--- config.mk ---
export PLATFORM = ihp-sg13g2
export DESIGN_NAME = mul_12_add
export DESIGN_NICKNAME = d
export VERILOG_FILES = /design/src/rtl/mul12_pkg.sv /design/src/rtl/mul12_datapath.sv /design/src/rtl/mul_12_add.sv
export SDC_FILE = /design/constraint.sdc
export NUM_CORES = 1
export LEC_CHECK = 0
export ABC_AREA = 0
export BUFFER_PORTS_ARGS = -buffer_cell sg13g2_buf_1
export CORE_ASPECT_RATIO = 1.1
export CORE_UTILIZATION = 45
export DETAILED_ROUTE_END_ITERATION = 8
export PLACE_DENSITY = 0.67
export SETUP_SLACK_MARGIN = 0.02
export SLEW_MARGIN = 20
export SYNTH_ARGS = -nofsm -noshare
export SYNTH_HDL_FRONTEND = slang
export SYNTH_SLANG_ARGS = --single-unit
--- constraint.sdc ---
create_clock -name clk -period 2.94 [get_ports clk]
set_input_delay 0.441 -clock clk [delete_from_list [all_inputs] [get_ports clk]]
set_output_delay 0.441 -clock clk [all_outputs]
set_load 0.03 [all_outputs]
--- src/rtl/mul12_pkg.sv ---
`default_nettype none
// ============================================================================
//  Module      : mul12_pkg
//  Description : Shared widths, range limits and FSM encoding for the
//                multiply-by-12-and-add block (12-hour to linear hour).
//  Revision    : 1.0  initial release
// ============================================================================
package mul12_pkg;

  localparam int QW      = 3;       // quotient width
  localparam int RW      = 4;       // remainder width
  localparam int NW      = 6;       // result width
  localparam int AW      = NW + 1;  // accumulator width, top bit is overflow

  localparam int DIVISOR = 12;
  localparam int MAX_REM = 11;
  localparam int NMAX    = 63;

  // Shift-add sequence: q*12 is built as (q<<3) + (q<<2)
  typedef enum logic [1:0] {
    ST_IDLE = 2'd0,
    ST_ADD8 = 2'd1,
    ST_ADD4 = 2'd2,
    ST_DONE = 2'd3
  } state_t;

endpackage
`default_nettype wire

--- src/rtl/mul12_datapath.sv ---
`default_nettype none
// ============================================================================
//  Module      : mul12_datapath
//  Description : Operand latches, 7-bit shift-add accumulator and result /
//                error register for mul_12_add. Optional saturation on
//                overflow is enabled by defining MUL12_SAT_EN.
//  Revision    : 1.0  initial release
// ============================================================================
module mul12_datapath
  import mul12_pkg::*;
(
  input  logic          clk,
  input  logic          rst,
  input  state_t        state,
  input  logic          load,
  input  logic          release_out,
  input  logic [QW-1:0] quotient,
  input  logic [RW-1:0] remainder,
  output logic [NW-1:0] numerator,
  output logic          err_rem,
  output logic          err_ovf
);

  localparam logic [RW-1:0] C_MAX_REM = RW'(MAX_REM);

  logic [QW-1:0] r_q;
  logic [RW-1:0] r_rem;
  logic [AW-1:0] r_acc;

  logic [AW-1:0] w_addend;
  logic [AW-1:0] w_acc_sum;
  logic          w_err_rem;
  logic          w_err_ovf;
  logic [NW-1:0] w_num;

  // Pick the shifted quotient term that belongs to the current step
  always_comb begin
    w_addend = '0;
    case (state)
      ST_ADD8: w_addend = {1'b0, r_q, 3'b000};
      ST_ADD4: w_addend = {2'b00, r_q, 2'b00};
      default: w_addend = '0;
    endcase
  end

  assign w_acc_sum = r_acc + w_addend;
  assign w_err_rem = (r_rem > C_MAX_REM);
  assign w_err_ovf = w_acc_sum[AW-1];

  // Final value as it will be presented, judged on the completed sum
  always_comb begin
    w_num = w_acc_sum[NW-1:0];
`ifdef MUL12_SAT_EN
    if (w_err_rem)
      w_num = '0;
    else if (w_err_ovf)
      w_num = NW'(NMAX);
`else
    if (w_err_rem || w_err_ovf)
      w_num = '0;
`endif
  end

  // Latch operands on accept, then accumulate one shifted term per step
  always_ff @(posedge clk or posedge rst) begin
    if (rst) begin
      r_q   <= '0;
      r_rem <= '0;
      r_acc <= '0;
    end else if (load) begin
      r_q   <= quotient;
      r_rem <= remainder;
      r_acc <= AW'(remainder);
    end else if (state == ST_ADD8 || state == ST_ADD4) begin
      r_acc <= w_acc_sum;
    end
  end

  // Capture result and flags on the last add; clear them once consumed
  always_ff @(posedge clk or posedge rst) begin
    if (rst) begin
      numerator <= '0;
      err_rem   <= 1'b0;
      err_ovf   <= 1'b0;
    end else if (state == ST_ADD4) begin
      numerator <= w_num;
      err_rem   <= w_err_rem;
      err_ovf   <= w_err_ovf;
    end else if (release_out) begin
      numerator <= '0;
      err_rem   <= 1'b0;
      err_ovf   <= 1'b0;
    end
  end

endmodule
`default_nettype wire

--- src/rtl/mul_12_add.sv ---
`default_nettype none
// ============================================================================
//  Module      : mul_12_add
//  Description : Rebuilds a 6-bit linear hour value as quotient*12+remainder
//                over four cycles with valid/ready on both sides. Remainder
//                range and result overflow are flagged with the result.
//                Define MUL12_SAT_EN to saturate overflowing results to 63.
//  Revision    : 1.0  initial release
// ============================================================================
module mul_12_add
  import mul12_pkg::*;
(
  input  logic          clk,
  input  logic          rst,
  input  logic          in_valid,
  output logic          in_ready,
  input  logic [QW-1:0] quotient,
  input  logic [RW-1:0] remainder,
  output logic          out_valid,
  input  logic          out_ready,
  output logic [NW-1:0] numerator,
  output logic          err_rem,
  output logic          err_ovf
);

  state_t r_state;
  logic   w_accept;
  logic   w_release;

  assign w_accept  = (r_state == ST_IDLE) && in_valid && in_ready;
  assign w_release = out_valid && out_ready;

  // Sequencer with registered handshake outputs
  always_ff @(posedge clk or posedge rst) begin
    if (rst) begin
      r_state   <= ST_IDLE;
      in_ready  <= 1'b1;
      out_valid <= 1'b0;
    end else begin
      case (r_state)
        ST_IDLE: begin
          if (in_valid && in_ready) begin
            r_state  <= ST_ADD8;
            in_ready <= 1'b0;
          end
        end
        ST_ADD8: begin
          r_state <= ST_ADD4;
        end
        ST_ADD4: begin
          r_state   <= ST_DONE;
          out_valid <= 1'b1;
        end
        ST_DONE: begin
          if (out_ready) begin
            r_state   <= ST_IDLE;
            out_valid <= 1'b0;
            in_ready  <= 1'b1;
          end
        end
        default: begin
          r_state   <= ST_IDLE;
          out_valid <= 1'b0;
          in_ready  <= 1'b1;
        end
      endcase
    end
  end

  mul12_datapath u_datapath (
    .clk         (clk),
    .rst         (rst),
    .state       (r_state),
    .load        (w_accept),
    .release_out (w_release),
    .quotient    (quotient),
    .remainder   (remainder),
    .numerator   (numerator),
    .err_rem     (err_rem),
    .err_ovf     (err_ovf)
  );

endmodule
`default_nettype wire
==> Yosys cells after proc, flatten, opt, wreduce, memory -nomap -nowiden <==
Cells that the tools add are included.
{ "word_totals": {"register_bits": 26, "latchBits": 0, "mem_bits_rw": 0, "mem_bits_ro": 0, "in_bits": 11, "elab_cells": 47, "memories": 0} }
{ "op_classes": {"add_sub_neg": 1, "n_mul": 0, "div": 0, "order_cmp": 1, "n_eq_ne": 5, "n_shift": 0, "n_mux": 17, "bitwise_logic": 0, "reduce_logical": 14} }
{ "op_table": {"columns": ["cell", "count"], "rows": [
  ["6-bit two-way mux", 3],
  ["7-bit two-way mux", 2],
  ["6-bit case mux with 2 select lines", 1],
  ["2-bit case mux with 4 select lines", 1],
  ["2-bit nonzero test", 4],
  ["7-bit by 6-bit adder with 7-bit output", 1],
  ["1-bit two-way mux", 6],
  ["2-bit equality test (second input constant)", 2],
  ["4-bit > comparator (second input constant)", 1],
  ["1-bit logical AND", 4],
  ["2-bit two-way mux", 2],
  ["1-bit case mux with 2 select lines", 2],
  ["2-bit AND reduction", 2],
  ["3-bit AND reduction", 1],
  ["2-bit by 1-bit equality test with 1-bit output (second input constant)", 1],
  ["2-bit logical NOT", 1],
  ["1-bit logical OR", 2],
  ["2-bit by 1-bit != test with 1-bit output (second input constant)", 1],
  ["2-bit != test (second input constant)", 1]
]} }

==> Longest topological paths before layout <==
Gate-level depths: netlist of run 1.
{ "depth": {"word_depth": 6, "depth_mapped": 8} }

==> By module <==
Synthesis of run 1 repeated with hierarchy kept, for this count alone.
{ "unflattened": {"cells_unflattened": 127, "area_unflattened_um2": 2202.5} }
{ "modules_own_cells": {"columns": ["mod", "n_inst", "cells_per_inst", "area_per_inst_um2", "seq_area_each_um2"], "rows": [
  ["mul12_datapath", 1, 107, 1859.6, 979.8],
  ["mul_12_add", 1, 20, 342.9, 196.0]
]} }

==> Worst setup path before layout of run 1 <==
OpenSTA, ideal clock, no wires.
{ "synth_path": {"path_kind": "register to register", "start": "register r_state[0]", "end": "register u_datapath.numerator[2]", "t_arrival_ns": 1.086, "required_ns": 2.809, "setup_slack_ns": 1.723, "stages_incl_launch_ff": 8, "path_buffers": 1, "path_cell_list": "dfrbpq_1 > nor2b_1 > buf_4 > a22oi_1 > and4_1 > o21ai_1 > nand3_1 > o21ai_1"} }
{ "synth_between": {"elab_chain_cells": 6, "word_cells_on_any_way": 8, "cone_classes": "add/sub: 1; eq/ne: 2; mux: 3; reduce/logical: 2"} }
{ "synth_rtl": {"columns": ["item", "line_no", "text"], "rows": [
  ["start, declared", "mul_12_add.sv:26", "state_t r_state;"],
  ["start signal, assigned", "mul_12_add.sv:36", "r_state <= ST_IDLE;"],
  ["start signal, assigned", "mul_12_add.sv:43", "r_state <= ST_ADD8;"],
  ["start signal, assigned", "mul_12_add.sv:48", "r_state <= ST_ADD4;"],
  ["2-bit equality test or 2-bit by 1-bit equality test with 1-bit output (tied branches)", "mul12_datapath.sv:39, mul12_datapath.sv:85", null],
  ["6-bit case mux with 2 select lines", "mul12_datapath.sv:39", "case (state)"],
  ["7-bit by 6-bit adder with 7-bit output", "mul12_datapath.sv:46", "assign w_acc_sum = r_acc + w_addend;"],
  ["1-bit logical OR", "mul12_datapath.sv:59", "if (w_err_rem || w_err_ovf)"],
  ["6-bit two-way mux", "mul12_datapath.sv:59", null],
  ["6-bit two-way mux", "mul12_datapath.sv:85", "end else if (state == ST_ADD4) begin"],
  ["end signal, assigned", "mul12_datapath.sv:86", "numerator <= w_num;"],
  ["end, declared", "mul12_datapath.sv:19", "output logic [NW-1:0] numerator,"]
]} }
Parallel ways exist; a longest one is shown, timed or not.
A chain may end at the register's enable or synchronous reset.

==> Final worst setup path of run 1 <==
{ "layout_path": {"start": "register r_state[0]", "end": "register u_datapath.numerator[3]"} }
The elaborated chain is that of the path after synthesis.

==> impl_metrics.json, run 1 <==
{
  "status": "finished, final reports clean",
  "setup_viol": 0,
  "cts_setup_buffers": 0,
  "initial_core_util_pct": 47.5,
  "clockBufferDepth": 2,
  "r2r_start": "r_state[0]$_DFFE_PP0P_",
  "drt-metal2-wl_um": 2110,
  "synth_seq_area_share_pct": 50.9,
  "switchingPower_w": 0.000438,
  "period_needed_ps": 1600,
  "synth-simple-area-share_pct": 15.6,
  "row_count": 19,
  "tns_ps": 0,
  "synth_area_um2": 2310,
  "clk_latency_ps": 190,
  "h-tree-depth": 2,
  "final_cell_mix": "buf_1, dfrbpq_1, nand2_1, o21ai_1, mux2_1",
  "viasPerCell": 6.43,
  "power_density_nw_per_um2": 541,
  "ir_drop_mv": 3.45,
  "drt_iter0_drc": 70,
  "drive_above_1_share_pct": 3.73,
  "synthXorXnorAreaFrac_pct": 4.40,
  "die_h_um": 110,
  "grtUsagemetal3_pct": 7.78,
  "syn_avg_cell_area_um2": 17.2,
  "taps": 0,
  "end_kind": "flop",
  "rrSetupSlack_ps": 1340,
  "cts.sinks": 24,
  "busiest_layer": "Metal2",
  "first_pass_iters": 4,
  "clk_pin_slew_ps": 50,
  "pwr-share-clk_pct": 9.7,
  "setup_ws_ps": 1340,
  "grt_pass1_wl_um": 6210,
  "syn2layout_area_growth_pct": 8.96,
  "synth_comb_area_leader": "simple AND/OR/NAND/NOR gates",
  "layout_commonest_cell": "buf_1",
  "slew_headroom_pct": 85.9,
  "worstHoldStart": "u_datapath.numerator[4]$_DFFE_PP0P_",
  "comb_power_share_pct": 36.8,
  "ys_types": 24,
  "pwr-share-seq_pct": 53.4,
  "reg2reg_depth": 8,
  "fin_skew_ps": 2.51,
  "drv_fanout": 0,
  "power.internal_w": 0.000922,
  "fmax_ghz": 0.625,
  "yosysWarnings": 1,
  "netSwitchingFraction_pct": 32.2,
  "die_w_um": 103,
  "arrival_ps": 1650,
  "hold_depth": 2,
  "root_buffer": "buf_4",
  "cts_resized": 0,
  "p_leak_nw": 158,
  "nets": 174,
  "globalRouteOverflowTotal": 0,
  "grt_use_total_pct": 5.11,
  "hold_violations": 0,
  "critPathMaxFanout": 7,
  "routedWlPerCell_um": 24.4,
  "diodes": 0,
  "hold_class": "reg2reg",
  "hpwl_um": 3060,
  "cts_tree": "built",
  "rsz0062_at_grt": "false",
  "final_antenna_net_count": 0,
  "grt_max_degree": 9,
  "dieArea_um2": 11400,
  "crit_type": "reg2reg",
  "synth_mux_area_share_pct": 8.65,
  "slew_viol_final": 0,
  "syn-num-nets": 145,
  "synth_compound_area_share_pct": 14.9,
  "drt-total-wl_um": 3930,
  "synthCells": 134,
  "dp_slack_ps": 1390,
  "finalCritPeriodShare_pct": 54.4,
  "grt_pass1_vias": 1013,
  "cts_hold_buf": 0,
  "required_ps": 2990,
  "io_pins": 21,
  "r2r_end": "u_datapath.numerator[3]$_DFFE_PP0P_",
  "grt_util_metal2_pct": 13.4,
  "place_congestion": 0.456,
  "max_cap_violations": 0,
  "core_region_area_um2": 4860,
  "post-route-util_pct": 51.7,
  "ys_ff_latch": 24,
  "metal3WireLength_um": 1700,
  "routed-via-count": 1036,
  "tightestPinTransition_ps": 353,
  "drc": 0,
  "use_metal4_pct": 0,
  "port_buffers": 20,
  "antenna_found_initial": 0,
  "total_power_w": 0.00136,
  "metal4WireLength_um": 118,
  "holdWs_ps": 285,
  "cts_buffers": 5,
  "worst_setup_path_start_kind": "flop",
  "min_delay_worst_endpoint": "u_datapath.numerator[4]$_DFFE_PP0P_"
}
## worst max-delay path by stage
stage                                      start                                   to  slack [ps]  depth (start not counted)
after floorplan           r_state[0]$_DFFE_PP0P_  u_datapath.numerator[2]$_DFFE_PP0P_        1720                          7
after CTS                 r_state[0]$_DFFE_PP0P_  u_datapath.numerator[3]$_DFFE_PP0P_        1370                          8
final                     r_state[0]$_DFFE_PP0P_  u_datapath.numerator[3]$_DFFE_PP0P_        1340                          8
after detailed placement  r_state[0]$_DFFE_PP0P_  u_datapath.numerator[3]$_DFFE_PP0P_        1390                          8
after global routing      r_state[0]$_DFFE_PP0P_  u_datapath.numerator[3]$_DFFE_PP0P_        1230                          8
after global placement                  in_valid      u_datapath.r_acc[2]$_DFFE_PP0P_        1450                          6
## registers in the layout, summed over array words and instances (netlist names)
signal	count
u_datapath.err_ovf	1
u_datapath.r_q	3
u_datapath.numerator	6
r_state	2
u_datapath.r_rem	2
u_datapath.r_acc	7
u_datapath.err_rem	1
in_ready	1
out_valid	1
## stage by stage
stage / instances / cell area [um2]
2_1_floorplan: 134 / 2310
3_3_place_gp: 156 / 2440
3_5_place_dp: 156 / 2440
4_1_cts: 161 / 2510
5_1_grt: 161 / 2510
6_report: 161 / 2510
## cell type report
cell class,instances,area (um2)
clock buffers,5,72.6
fillers,280,2350
inverters,8,43.5
multi-input cells,94,1010
flip-flops and latches,24,1180
repair buffers,30,218
## cell families (layout without fill, tap and decap cells)
logic type,Yosys count,in the layout
AND/OR/NAND/NOR,42,42
multiplexers,11,11
AO/OA/AOI/OAI,34,34
flip-flops,24,24
buffers and inverters,16,43
XOR/XNOR,7,7
## synth_stat cells, drive strengths merged
cell type / count / area share [%]
and4: 1 / 0.63
dfrbpq: 24 / 51
mux2: 11 / 8.6
o21ai: 15 / 5.9
and2: 3 / 1.2
a21oi: 8 / 3.1
a21o: 4 / 2.2
xnor2: 2 / 1.3
xor2: 5 / 3.1
nand3: 8 / 3.1
buf: 8 / 3.6
inv: 8 / 1.9
and3: 2 / 1.1
nand2: 17 / 5.3
a22oi: 5 / 2.4
a221oi: 2 / 1.3
nor2: 5 / 1.6
or3: 1 / 0.55
nor3: 1 / 0.39
nor2b: 4 / 1.7
## critical path, cell delays in order, from the launching register on
cell      delay (ps)
dfrbpq_1         230
nor2b_2          110
buf_1            150
buf_1            150
nand3_1          140
and4_1           140
o21ai_1          130
nand3_1          250
o21ai_1          150
## power groups by stage
stage / sequential, W / combinational (W) / clock, W
3_3_place_gp: 0.000727 / 0.000489 / 0
6_report: 0.000727 / 0.000500 / 0.000132
4_1_cts: 0.000729 / 0.000501 / 0.000137
2_1_floorplan: 0.000731 / 0.000392 / 0
5_1_grt: 0.000743 / 0.000551 / 0.000152
3_5_place_dp: 0.000735 / 0.000497 / 0
## per-layer routing
metal   up-vias  share of wire, %
Metal1      539                 -
Metal3       25                43
Metal5        -                 0
Metal2      472                54
Metal4        0               3.0
Note: power is estimated with default switching activity, not from simulation.
==> run 2, diff against run 1 <==
--- a/config.mk
+++ b/config.mk
@@ -5,12 +5,12 @@
 export SDC_FILE = /design/constraint.sdc
 export NUM_CORES = 1
 export LEC_CHECK = 0
-export ABC_AREA = 0
+export ABC_AREA = 1
 export BUFFER_PORTS_ARGS = -buffer_cell sg13g2_buf_1
 export CORE_ASPECT_RATIO = 1.1
 export CORE_UTILIZATION = 45
 export DETAILED_ROUTE_END_ITERATION = 8
-export PLACE_DENSITY = 0.67
+export PLACE_DENSITY = 0.68
 export SETUP_SLACK_MARGIN = 0.02
 export SLEW_MARGIN = 20
 export SYNTH_ARGS = -nofsm -noshare
==> constraint.sdc (replaced) <==
create_clock -name clk -period 1.5 [get_ports clk]
set_input_delay 0.225 -clock clk [delete_from_list [all_inputs] [get_ports clk]]
set_output_delay 0.225 -clock clk [all_outputs]
set_load 0.03 [all_outputs]
==> impl_metrics.json, run 2 <==
{
  "status": "finished, final reports clean",
  "drt-total-wl_um": 3330,
  "port_buffers": 20,
  "synth_top_area_share_pct": 58.6,
  "rrSetupSlack_ps": 170,
  "routedWlPerCell_um": 21.8,
  "synth_seq_area_share_pct": 58.6,
  "reg_top3": "u_datapath.r_acc (7), u_datapath.numerator (6), u_datapath.r_q (3)",
  "antenna_found_initial": 0,
  "die_w_um": 98.7,
  "cts.sinks": 24,
  "first_pass_iters": 4,
  "arrival_ps": 1410,
  "worst_setup_path_start_kind": "flop",
  "holdWs_ps": 201,
  "drv_fanout": 0,
  "crit_type": "reg2reg",
  "globalRouteOverflowTotal": 0,
  "routed-via-count": 857,
  "critPathMaxFanout": 8,
  "ir_drop_mv": 5.16,
  "yosysWarnings": 1,
  "drt_iter0_drc": 93,
  "clk_pin_slew_ps": 70,
  "row_count": 18,
  "synth_ff_type": "dfrbpq_1",
  "max_cap_violations": 0,
  "io_pins": 21,
  "fin_cells": 153,
  "synth_top_cells_by_area": "dfrbpq_1, nand2_1, nand3_1",
  "period_needed_ps": 1330,
  "dieArea_um2": 10400,
  "ys_ff_latch": 24,
  "dpl.cell_count": 141,
  "r2r_end": "u_datapath.numerator[1]$_DFFE_PP0P_",
  "final_antenna_net_count": 0,
  "hpwl_um": 2590,
  "syn-num-nets": 128,
  "ys_types": 19,
  "initial_core_util_pct": 46.5,
  "hold_depth": 3,
  "fmax_ghz": 0.750,
  "taps": 0,
  "reg2reg_depth": 11,
  "multiInputGateArea_um2": 746,
  "largest_reg_flops": 7,
  "slew_viol_final": 0,
  "fin_skew_ps": 6.99,
  "cts_hold_buf": 0,
  "worstHoldStart": "quotient[2]",
  "regMostFlops": "u_datapath.r_acc",
  "hold_violations": 0,
  "filler_cell_count": 248,
  "grt_pass1_vias": 834,
  "h-tree-depth": 2,
  "final_cell_mix": "buf_1, nand2_1, dfrbpq_1, nand3_1, inv_1",
  "tns_ps": 0,
  "finalCritPeriodShare_pct": 88.9,
  "setup_viol": 0,
  "cts_tree": "built",
  "crit_top_cell": "nand2_1",
  "min_delay_worst_endpoint": "u_datapath.r_q[2]$_DFFE_PP0P_",
  "grt_max_degree": 9,
  "r2r_start": "r_state[0]$_DFFE_PP0P_",
  "syn2layout_area_growth_pct": 13.7,
  "p_leak_nw": 135,
  "tightestPinTransition_ps": 294,
  "nets": 166,
  "syn_avg_cell_area_um2": 17.2,
  "drive_above_1_share_pct": 9.80,
  "diodes": 0,
  "grt_pass1_wl_um": 5160,
  "clk_latency_ps": 200,
  "synth_area_um2": 2010,
  "viasPerCell": 5.60,
  "cp_cell_sequence": "buf_2 -> nand3_1 -> a21oi_1 -> a21oi_2 -> o21ai_1 -> nand2_1 -> nand2_1 -> nand2_1 -> nand2_2 -> nand3_1 -> nand2_1",
  "rsz0062_at_grt": "false",
  "seq_area_um2": 1180,
  "synth_most_common_cell": "nand2_1",
  "synthCells": 117,
  "synth_commonest_cells": "nand2_1, dfrbpq_1, nand3_1",
  "yosys.area.top_type": "dfrbpq_1",
  "core_region_area_um2": 4310,
  "slew_headroom_pct": 88.3,
  "required_ps": 1580,
  "cts_buffers": 5,
  "drc": 0,
  "layout_commonest_cell": "buf_1",
  "place_congestion": 0.454,
  "hold_class": "in2reg",
  "root_buffer": "buf_2",
  "max_stage_delay_ps": 240,
  "end_kind": "flop",
  "power_density_nw_per_um2": 1060,
  "slowest_stage": "dfrbpq_2",
  "grt_use_total_pct": 4.88,
  "die_h_um": 105,
  "clockBufferDepth": 2
}
[run 2: cell count changes after synthesis, sizes merged, moves of 4 or more]
cell   delta
nand2    +11
buf       -7
mux2      -7
a22oi     -5
inv       +5
nand3     +5
o21ai     -5
a21o      -4
[run 2: layer usage]
layer	wire length, um	global-route usage (%)	vias up	part of all wire [%]
Metal1	-	-	471	-
Metal3	1290	7.10	14	39
Metal4	114	0	0	3.4
Metal2	1930	13.1	372	58
Metal5	0	0	-	0
[run 2: what timing repair did]
action | in CTS | in global routing
setup buffers | 0 | 7
gates resized for setup | 0 | 2
setup endpoints to repair | 0 | 7
[run 2: worst max-delay path by stage]
| stage | cells after the start | slack (ps) | end | startpoint |
|---|---|---|---|---|
| CTS | 11 | 120 | u_datapath.numerator[1]$_DFFE_PP0P_ | r_state[0]$_DFFE_PP0P_ |
| finish | 11 | 170 | u_datapath.numerator[1]$_DFFE_PP0P_ | r_state[0]$_DFFE_PP0P_ |
| floorplan | 11 | 320 | u_datapath.numerator[0]$_DFFE_PP0P_ | r_state[0]$_DFFE_PP0P_ |
| detailed placement | 13 | 150 | u_datapath.numerator[4]$_DFFE_PP0P_ | r_state[0]$_DFFE_PP0P_ |
| global placement | 11 | 200 | u_datapath.numerator[1]$_DFFE_PP0P_ | r_state[0]$_DFFE_PP0P_ |
| global route | 11 | 7 | u_datapath.numerator[1]$_DFFE_PP0P_ | r_state[0]$_DFFE_PP0P_ |
[run 2: kinds of logic (layout without fill, tap and decap cells)]
logic type | Yosys count | count (layout) | synth area share (%)
xor+xnor | 5 | 5 | 3.62
buf+inv | 14 | 50 | 4.25
simple gates | 53 | 53 | 22.0
flops | 24 | 24 | 58.6
mux | 4 | 4 | 3.62
compound gates | 17 | 17 | 7.96
[run 2: report_power, final]
| group | total, W | switching, W | internal, W |
|---|---|---|---|
| registers | 0.00139 | 0.000117 | 0.00127 |
| clock network | 0.000193 | 0.000126 | 0.0000669 |
| logic | 0.000841 | 0.000501 | 0.000340 |
| total | 0.00242 | 0.000744 | 0.00168 |
[run 2: layout make-up]
class | count | area share [%]
inverters | 13 | 3.42
repair buffers | 32 | 10.3
flip-flops and latches | 24 | 51.7
clock buffers | 5 | 1.99
multi-input cells | 79 | 32.7
[run 2: metrics by stage]
stage | utilization (%) | worst slack (ps) | total power, W | instance area [um2]
2_1_floorplan | - | 315 | 0.00199 | 2010
3_5_place_dp | 50.6 | 147 | 0.00219 | 2180
5_1_grt | 52.9 | 7.30 | 0.00258 | 2280
3_3_place_gp | 50.6 | 200 | 0.00217 | 2180
4_1_cts | 51.6 | 116 | 0.00238 | 2230
6_report | 52.9 | 166 | 0.00242 | 2280
[run 2: worst max-delay path: cells and delay by family, from the launching register on]
kind	cells	cell delay, ps
AND/OR/NAND/NOR	7	540
AO/OA/AOI/OAI	3	330
flip-flops	1	240
buffers and inverters	1	90
==> run 3, diff against run 2 <==
--- a/config.mk
+++ b/config.mk
@@ -5,12 +5,11 @@
 export SDC_FILE = /design/constraint.sdc
 export NUM_CORES = 1
 export LEC_CHECK = 0
-export ABC_AREA = 1
 export BUFFER_PORTS_ARGS = -buffer_cell sg13g2_buf_1
 export CORE_ASPECT_RATIO = 1.1
 export CORE_UTILIZATION = 45
 export DETAILED_ROUTE_END_ITERATION = 8
-export PLACE_DENSITY = 0.68
+export PLACE_DENSITY = 0.67
 export SETUP_SLACK_MARGIN = 0.02
 export SLEW_MARGIN = 20
 export SYNTH_ARGS = -nofsm -noshare
==> impl_metrics.json, run 3 (synthesis results as in run 1) <==
{
  "min_delay_worst_endpoint": "u_datapath.r_q[0]$_DFFE_PP0P_",
  "netSwitchingFraction_pct": 31.6,
  "drt_iter0_drc": 73,
  "hold_depth": 2,
  "seq_area_um2": 1180,
  "multiInputGateArea_um2": 1010,
  "r2r_start": "r_state[0]$_DFFE_PP0P_",
  "reg_top3": "u_datapath.r_acc (7), u_datapath.numerator (6), u_datapath.r_q (3)",
  "switchingPower_w": 0.000840,
  "regMostFlops": "u_datapath.r_acc",
  "filler_cell_count": 278,
  "viasPerCell": 6.30,
  "grt_max_degree": 9,
  "drt-total-wl_um": 3800,
  "power_density_nw_per_um2": 1050,
  "syn2layout_area_growth_pct": 9.59,
  "dieArea_um2": 11400,
  "rrSetupSlack_ps": 150,
  "largest_reg_flops": 7,
  "power.internal_w": 0.00182,
  "cts.sinks": 24,
  "worst_setup_path_start_kind": "flop",
  "die_h_um": 110,
  "status": "finished, final reports clean",
  "reg2reg_depth": 7,
  "ir_drop_mv": 7.21,
  "drv_fanout": 0,
  "tns_ps": 0,
  "critPathMaxFanout": 7,
  "globalRouteOverflowTotal": 0,
  "required_ps": 1560,
  "finalCritPeriodShare_pct": 89.7,
  "slew_viol_final": 0,
  "routed-via-count": 1020,
  "initial_core_util_pct": 47.5,
  "period_needed_ps": 1350,
  "h-tree-depth": 2,
  "clk_pin_slew_ps": 50,
  "comb_power_share_pct": 36.6,
  "die_w_um": 103,
  "p_leak_nw": 158,
  "cts_hold_buf": 0,
  "core_region_area_um2": 4860,
  "port_buffers": 20,
  "clockBufferDepth": 2,
  "r2r_end": "u_datapath.numerator[4]$_DFFE_PP0P_",
  "cts_buffers": 5,
  "taps": 0,
  "hpwl_um": 2950,
  "pwr-share-seq_pct": 53.9,
  "slew_headroom_pct": 87.8,
  "diodes": 0,
  "total_power_w": 0.00266,
  "drc": 0,
  "clk_latency_ps": 190,
  "layout_commonest_cell": "buf_1",
  "arrival_ps": 1410,
  "grt_pass1_vias": 1056,
  "place_congestion": 0.455,
  "hold_class": "in2reg",
  "worstHoldStart": "quotient[0]",
  "antenna_found_initial": 0,
  "cts_tree": "built",
  "pwr-share-clk_pct": 9.5,
  "max_cap_violations": 0,
  "grt_pass1_wl_um": 6390,
  "rsz0062_at_grt": "false",
  "fmax_ghz": 0.743,
  "io_pins": 21,
  "tightestPinTransition_ps": 306,
  "end_kind": "flop",
  "row_count": 19,
  "root_buffer": "buf_4",
  "drive_above_1_share_pct": 5.56,
  "setup_viol": 0,
  "final_cell_mix": "buf_1, dfrbpq_1, nand2_1, o21ai_1, mux2_1",
  "crit_type": "reg2reg",
  "first_pass_iters": 4,
  "hold_violations": 0,
  "final_antenna_net_count": 0,
  "fin_skew_ps": 4.18,
  "nets": 175,
  "grt_use_total_pct": 5.02,
  "routedWlPerCell_um": 23.5
}
==> run 3: cell count changes in the layout (fill, tap and decap cells not counted), sizes merged, moves of 5 or more <==
cell   delta
o21ai     +5
mux2      +7
inv       -5
a22oi     +5
nand3     -5
nand2    -11
==> run 3: worst max path at each step <==
stage                                                      to              startpoint  slack [ps]  cells past startpoint
after floorplan           u_datapath.numerator[2]$_DFFE_PP0P_  r_state[0]$_DFFE_PP0P_         280                      7
after CTS                 u_datapath.numerator[5]$_DFFE_PP0P_  r_state[0]$_DFFE_PP0P_          20                      6
after global routing      u_datapath.numerator[4]$_DFFE_PP0P_  r_state[0]$_DFFE_PP0P_          40                      7
final                     u_datapath.numerator[4]$_DFFE_PP0P_  r_state[0]$_DFFE_PP0P_         150                      7
after global placement    u_datapath.numerator[1]$_DFFE_PP0P_  r_state[0]$_DFFE_PP0P_         140                      6
after detailed placement  u_datapath.numerator[3]$_DFFE_PP0P_  r_state[0]$_DFFE_PP0P_          50                      6
==> run 3: per-stage QoR <==
stage	utilization [%]	setup WS, ps	hold slack (ps)	cells	cell area [um2]
floorplan	-	283	276	134	2310
global placement	50.1	141	274	155	2440
detailed placement	50.1	49.1	277	155	2440
CTS	51.6	21.5	211	160	2510
global route	52.0	39.9	222	162	2530
finish	52.0	154	225	162	2530
==> run 3: area by class of cell <==
| cell class | count | share of cell area (%) |
|---|---|---|
| clock buffer | 5 | 2.87 |
| sequential | 24 | 46.5 |
| multi-input combinational | 94 | 39.9 |
| timing repair buffer | 31 | 9.04 |
| inverter | 8 | 1.72 |
==> run 3: timing repair <==
| action | in CTS | in global routing |
|---|---|---|
| endpoints found under the setup margin | 0 | 7 |
| gates resized for setup | 0 | 1 |
| setup buffers | 0 | 2 |
==> run 3: critical path, cell delays in order, from the launching register on <==
cell	delay, ps
dfrbpq_1	260
nor2b_2	220
a22oi_1	130
and4_1	140
o21ai_1	120
nand3_1	130
buf_2	130
o21ai_1	80
==> run 3: power by group through the flow <==
stage	clock (W)	combinational (W)	sequential, W
floorplan	0	0.000769	0.00143
global placement	0	0.000938	0.00143
detailed placement	0	0.000955	0.00144
CTS	0.000261	0.000959	0.00143
global route	0.000280	0.00110	0.00146
finish	0.000253	0.000972	0.00143
==> run 3: routing by layer <==
metal   vias up  routed length, um  global-route usage, %
Metal1      540                  -                      -
Metal4        0                111                 0.0858
Metal2      459               2020                   12.9
Metal5        -                  0                      0
Metal3       21               1670                   7.78
